$ cat config.mk
export PLATFORM = ihp-sg13g2
export DESIGN_NAME = counter
export DESIGN_NICKNAME = d
export VERILOG_FILES = /design/src/rtl/counter_pkg.sv /design/src/rtl/counter_next.sv /design/src/rtl/counter.sv
export SDC_FILE = /design/constraint.sdc
export NUM_CORES = 1
export LEC_CHECK = 0
export BUFFER_PORTS_ARGS = -buffer_cell sg13g2_buf_2
export CAP_MARGIN = 0
export CORE_AREA = 20 20 83 86
export CTS_BUF_LIST = sg13g2_buf_4
export DETAILED_ROUTE_END_ITERATION = 16
export DIE_AREA = 0 0 103 106
export SYNTH_ARGS = -nofsm -noshare
export SYNTH_HDL_FRONTEND = slang
export SYNTH_SLANG_ARGS = --single-unit
$ cat constraint.sdc
create_clock -name clk -period 0.8 [get_ports clk]
set_input_delay 0.08 -clock clk [delete_from_list [all_inputs] [get_ports clk]]
set_output_delay 0.08 -clock clk [all_outputs]
set_load 0.005 [all_outputs]
$ cat src/rtl/counter_pkg.sv
// Shared constants for the up/down counter: default width and direction encodings.
package counter_pkg;

  localparam int   COUNTER_WIDTH = 4;
  localparam logic DIR_UP        = 1'b1;
  localparam logic DIR_DOWN      = 1'b0;

endpackage

$ cat src/rtl/counter_next.sv
// Combinational next-count logic: steps cur by one in the selected direction, modulo 2**WIDTH.
module counter_next
  import counter_pkg::*;
#(
  parameter int WIDTH = COUNTER_WIDTH
) (
  input  logic [WIDTH-1:0] cur,
  input  logic             dir,
  output logic [WIDTH-1:0] nxt
);

  // Sums stay WIDTH bits wide, so carry and borrow fall off and the count wraps.
  always_comb begin
    nxt = cur;
    if (dir == DIR_UP) nxt = cur + WIDTH'(1);
    else               nxt = cur - WIDTH'(1);
  end

endmodule

$ cat src/rtl/counter.sv
// Up/down binary counter with asynchronous active-high reset; count is the register output.
module counter
  import counter_pkg::*;
#(
  parameter int               WIDTH     = COUNTER_WIDTH,
  parameter logic [WIDTH-1:0] RESET_VAL = '0
) (
  input  logic             clk,
  input  logic             updown,
  input  logic             reset,
  output logic [WIDTH-1:0] count
);

  logic [WIDTH-1:0] count_next;

  counter_next #(
    .WIDTH (WIDTH)
  ) u_next (
    .cur (count),
    .dir (updown),
    .nxt (count_next)
  );

  always_ff @(posedge clk or posedge reset) begin
    if (reset) count <= RESET_VAL;
    else       count <= count_next;
  end

endmodule

==> flow_summary.toml <==
[outcome]
status = "complete, no violations"

[clock_tree]
post_cts_resized = 0
clkTransAtPathRegs_ns = 0.03
ctsHtreeMaxLevel = 1
cts_sinks = 4
numCtsBuffers = 3
clk_latency_ns = 0.15
tritoncts = "built"
cts_buffer_depth = 2
cts_hold_buf = 0
clock-root-buffer = "buf_4"
postCtsSetupRepairBufs = 0

[floorplan]
die-area_um2 = 10920
initial_core_util_pct = 8.798
core_area_um2 = 3774
n_tap_cell = 0
die_w_um = 103
io_pins = 7
row_count = 16
dieHeight_um = 106

[cells_and_area]
area_delta_synth_final_pct = 29.51
drive_above_1_share_pct = 40.00
final_util_pct = 11.39
fin_nets = 30
fill_cells = 287
insertedDiodeCount = 0
regMostFlops = "count"
largestRegisters = "count x4"
largest_register_ffs = 4
fin_cells = 25

[placement]
dp_cells = 22
port_buffers = 6
routabilityCongestion = 0.4556
pre_cts_ws_ns = 0.1382

[hold_path]
holdPathStages = 3
hp-class = "input port to flop"

[synth]
synthTopCellsByArea = "dfrbpq_1, xnor2_1, nor4_2, a21oi_1, and2_1"
syn_area_per_cell_um2 = 20.75
yosysWarnings = 1
netlist_area_um2 = 332.0
ys_seq_area_share_pct = 59.02
synth_cells = 16
synthFlopType = "dfrbpq_1"
synth.most_common_cell = "dfrbpq_1"
ys_ff_latch = 4
syn-num-nets = 19
yosysTopAreaCell = "dfrbpq_1"
synth_cell_types = 8
synth_top_area_share_pct = 59.02
ys_top_cells_by_count = "dfrbpq_1, xnor2_1, a21oi_1, and2_1, inv_1"

[sta]
drv_fanout = 0
finalMaxSlewViolations = 0
relSlewSlack_pct = 94.94
clock_skew_ns = 0.0004546
period_needed_ns = 0.6713
tns_ns = 0
fmax_ghz = 1.490
period_share_pct = 83.91
hold_violations = 0
fin_ws_ns = 0.1287
worst_slew_pin_slew_ns = 0.1269
setup_viol_count_final = 0
rsz0062_at_grt = "false"

[global_route]
grt_pass1_vias = 153
grt_overflow_total = 0
grt_max_degree = 7
antenna_found_initial = 0
grt_pass1_wl_um = 900
grtUsageTotal_pct = 0.8862

[routing]
vias = 129
drcViolationCount = 0
drt_iter0_drc = 11
vias_per_cell = 5.160
ant_nets = 0
drt_wl_total_um = 548
routedWlPerCell_um = 21.92
first_pass_iters = 2

[worst_setup_path]
cp-end-kind = "flop"
rr_worst_depth = 3
worstPathArrival_ns = 0.70
start_kind = "flop"
required_ns = 0.83
cp_max_fo = 6
rrSetupSlack_ns = 0.13
worstSetupPathType = "flop to flop"

[power_and_ir_drop]
powerDensity_nw_per_um2 = 1737
ir_drop_mv = 3.051
finalPower_uw = 746.9
leakagePower_uw = 0.2096

[run]
drv_cap = 0
## per-stage QoR
stage / cell area [um^2] / hold slack (ns)
finish: 430.0 / 0.1725
global route: 430.0 / 0.1755
CTS: 430.0 / 0.1736
detailed placement: 386.5 / 0.2715
global placement: 386.5 / 0.2716
floorplan: 332.0 / 0.2227
## path summary, 6_finish.rpt
kind / to / startpoint
hold reg to reg: count[3] / count[3]
min in group asynchronous: count[3] / reset
max in group asynchronous: count[1] / reset
hold / removal: count[1] / updown
setup reg to reg: count[2] / count[0]
setup / recovery: count[2] / count[0]
## cells in the final DEF, fill, tap and decap left out
| cell type | synthesis | final |
|---|---|---|
| a21oi_1 | 2 | 2 |
| and2_1 | 2 | 2 |
| buf_2 | 0 | 6 |
| buf_4 | 0 | 3 |
| dfrbpq_1 | 4 | 4 |
| inv_1 | 2 | 2 |
| nor3_1 | 1 | 1 |
| nor4_2 | 1 | 1 |
| xnor2_1 | 3 | 3 |
| xor2_1 | 1 | 1 |
## report_power, final
part,internal [uW],switching [uW]
logic,86.6,46.1
clock network,136,51.1
registers,374,53.4
total,596,151
## critical path, stage by stage (launching register included)
cell and delay, ns:
dfrbpq_1 0.24, and2_1 0.13, a21oi_1 0.08, xnor2_1 0.10
## cell type report
class	count	area (um^2)	share of cell area, %
inverter	2	10.89	2.532
timing repair buffer	6	54.43	12.66
clock buffer	3	43.55	10.13
multi-input combinational	10	125.2	29.11
sequential	4	196.0	45.57
## logic make-up (layout without fill, tap and decap cells)
family	count (synthesis)	in the layout	share of synthesized area [%]
AO/OA/AOI/OAI	2	2	5.464
XOR/XNOR	4	4	17.49
buffers and inverters	2	11	3.279
flip-flops	4	4	59.02
AND/OR/NAND/NOR	4	4	14.75
## metal layers
layer | vias to the layer above | part of all wire [%] | track usage [%] | wire [um]
Metal1 | 73 | - | - | -
Metal2 | 56 | 45 | 1.655 | 244
Metal3 | 0 | 55 | 1.843 | 304
Metal4 | 0 | 0 | 0 | 0
Metal5 | - | 0 | 0 | 0
Note: power is estimated with default switching activity, not from simulation.
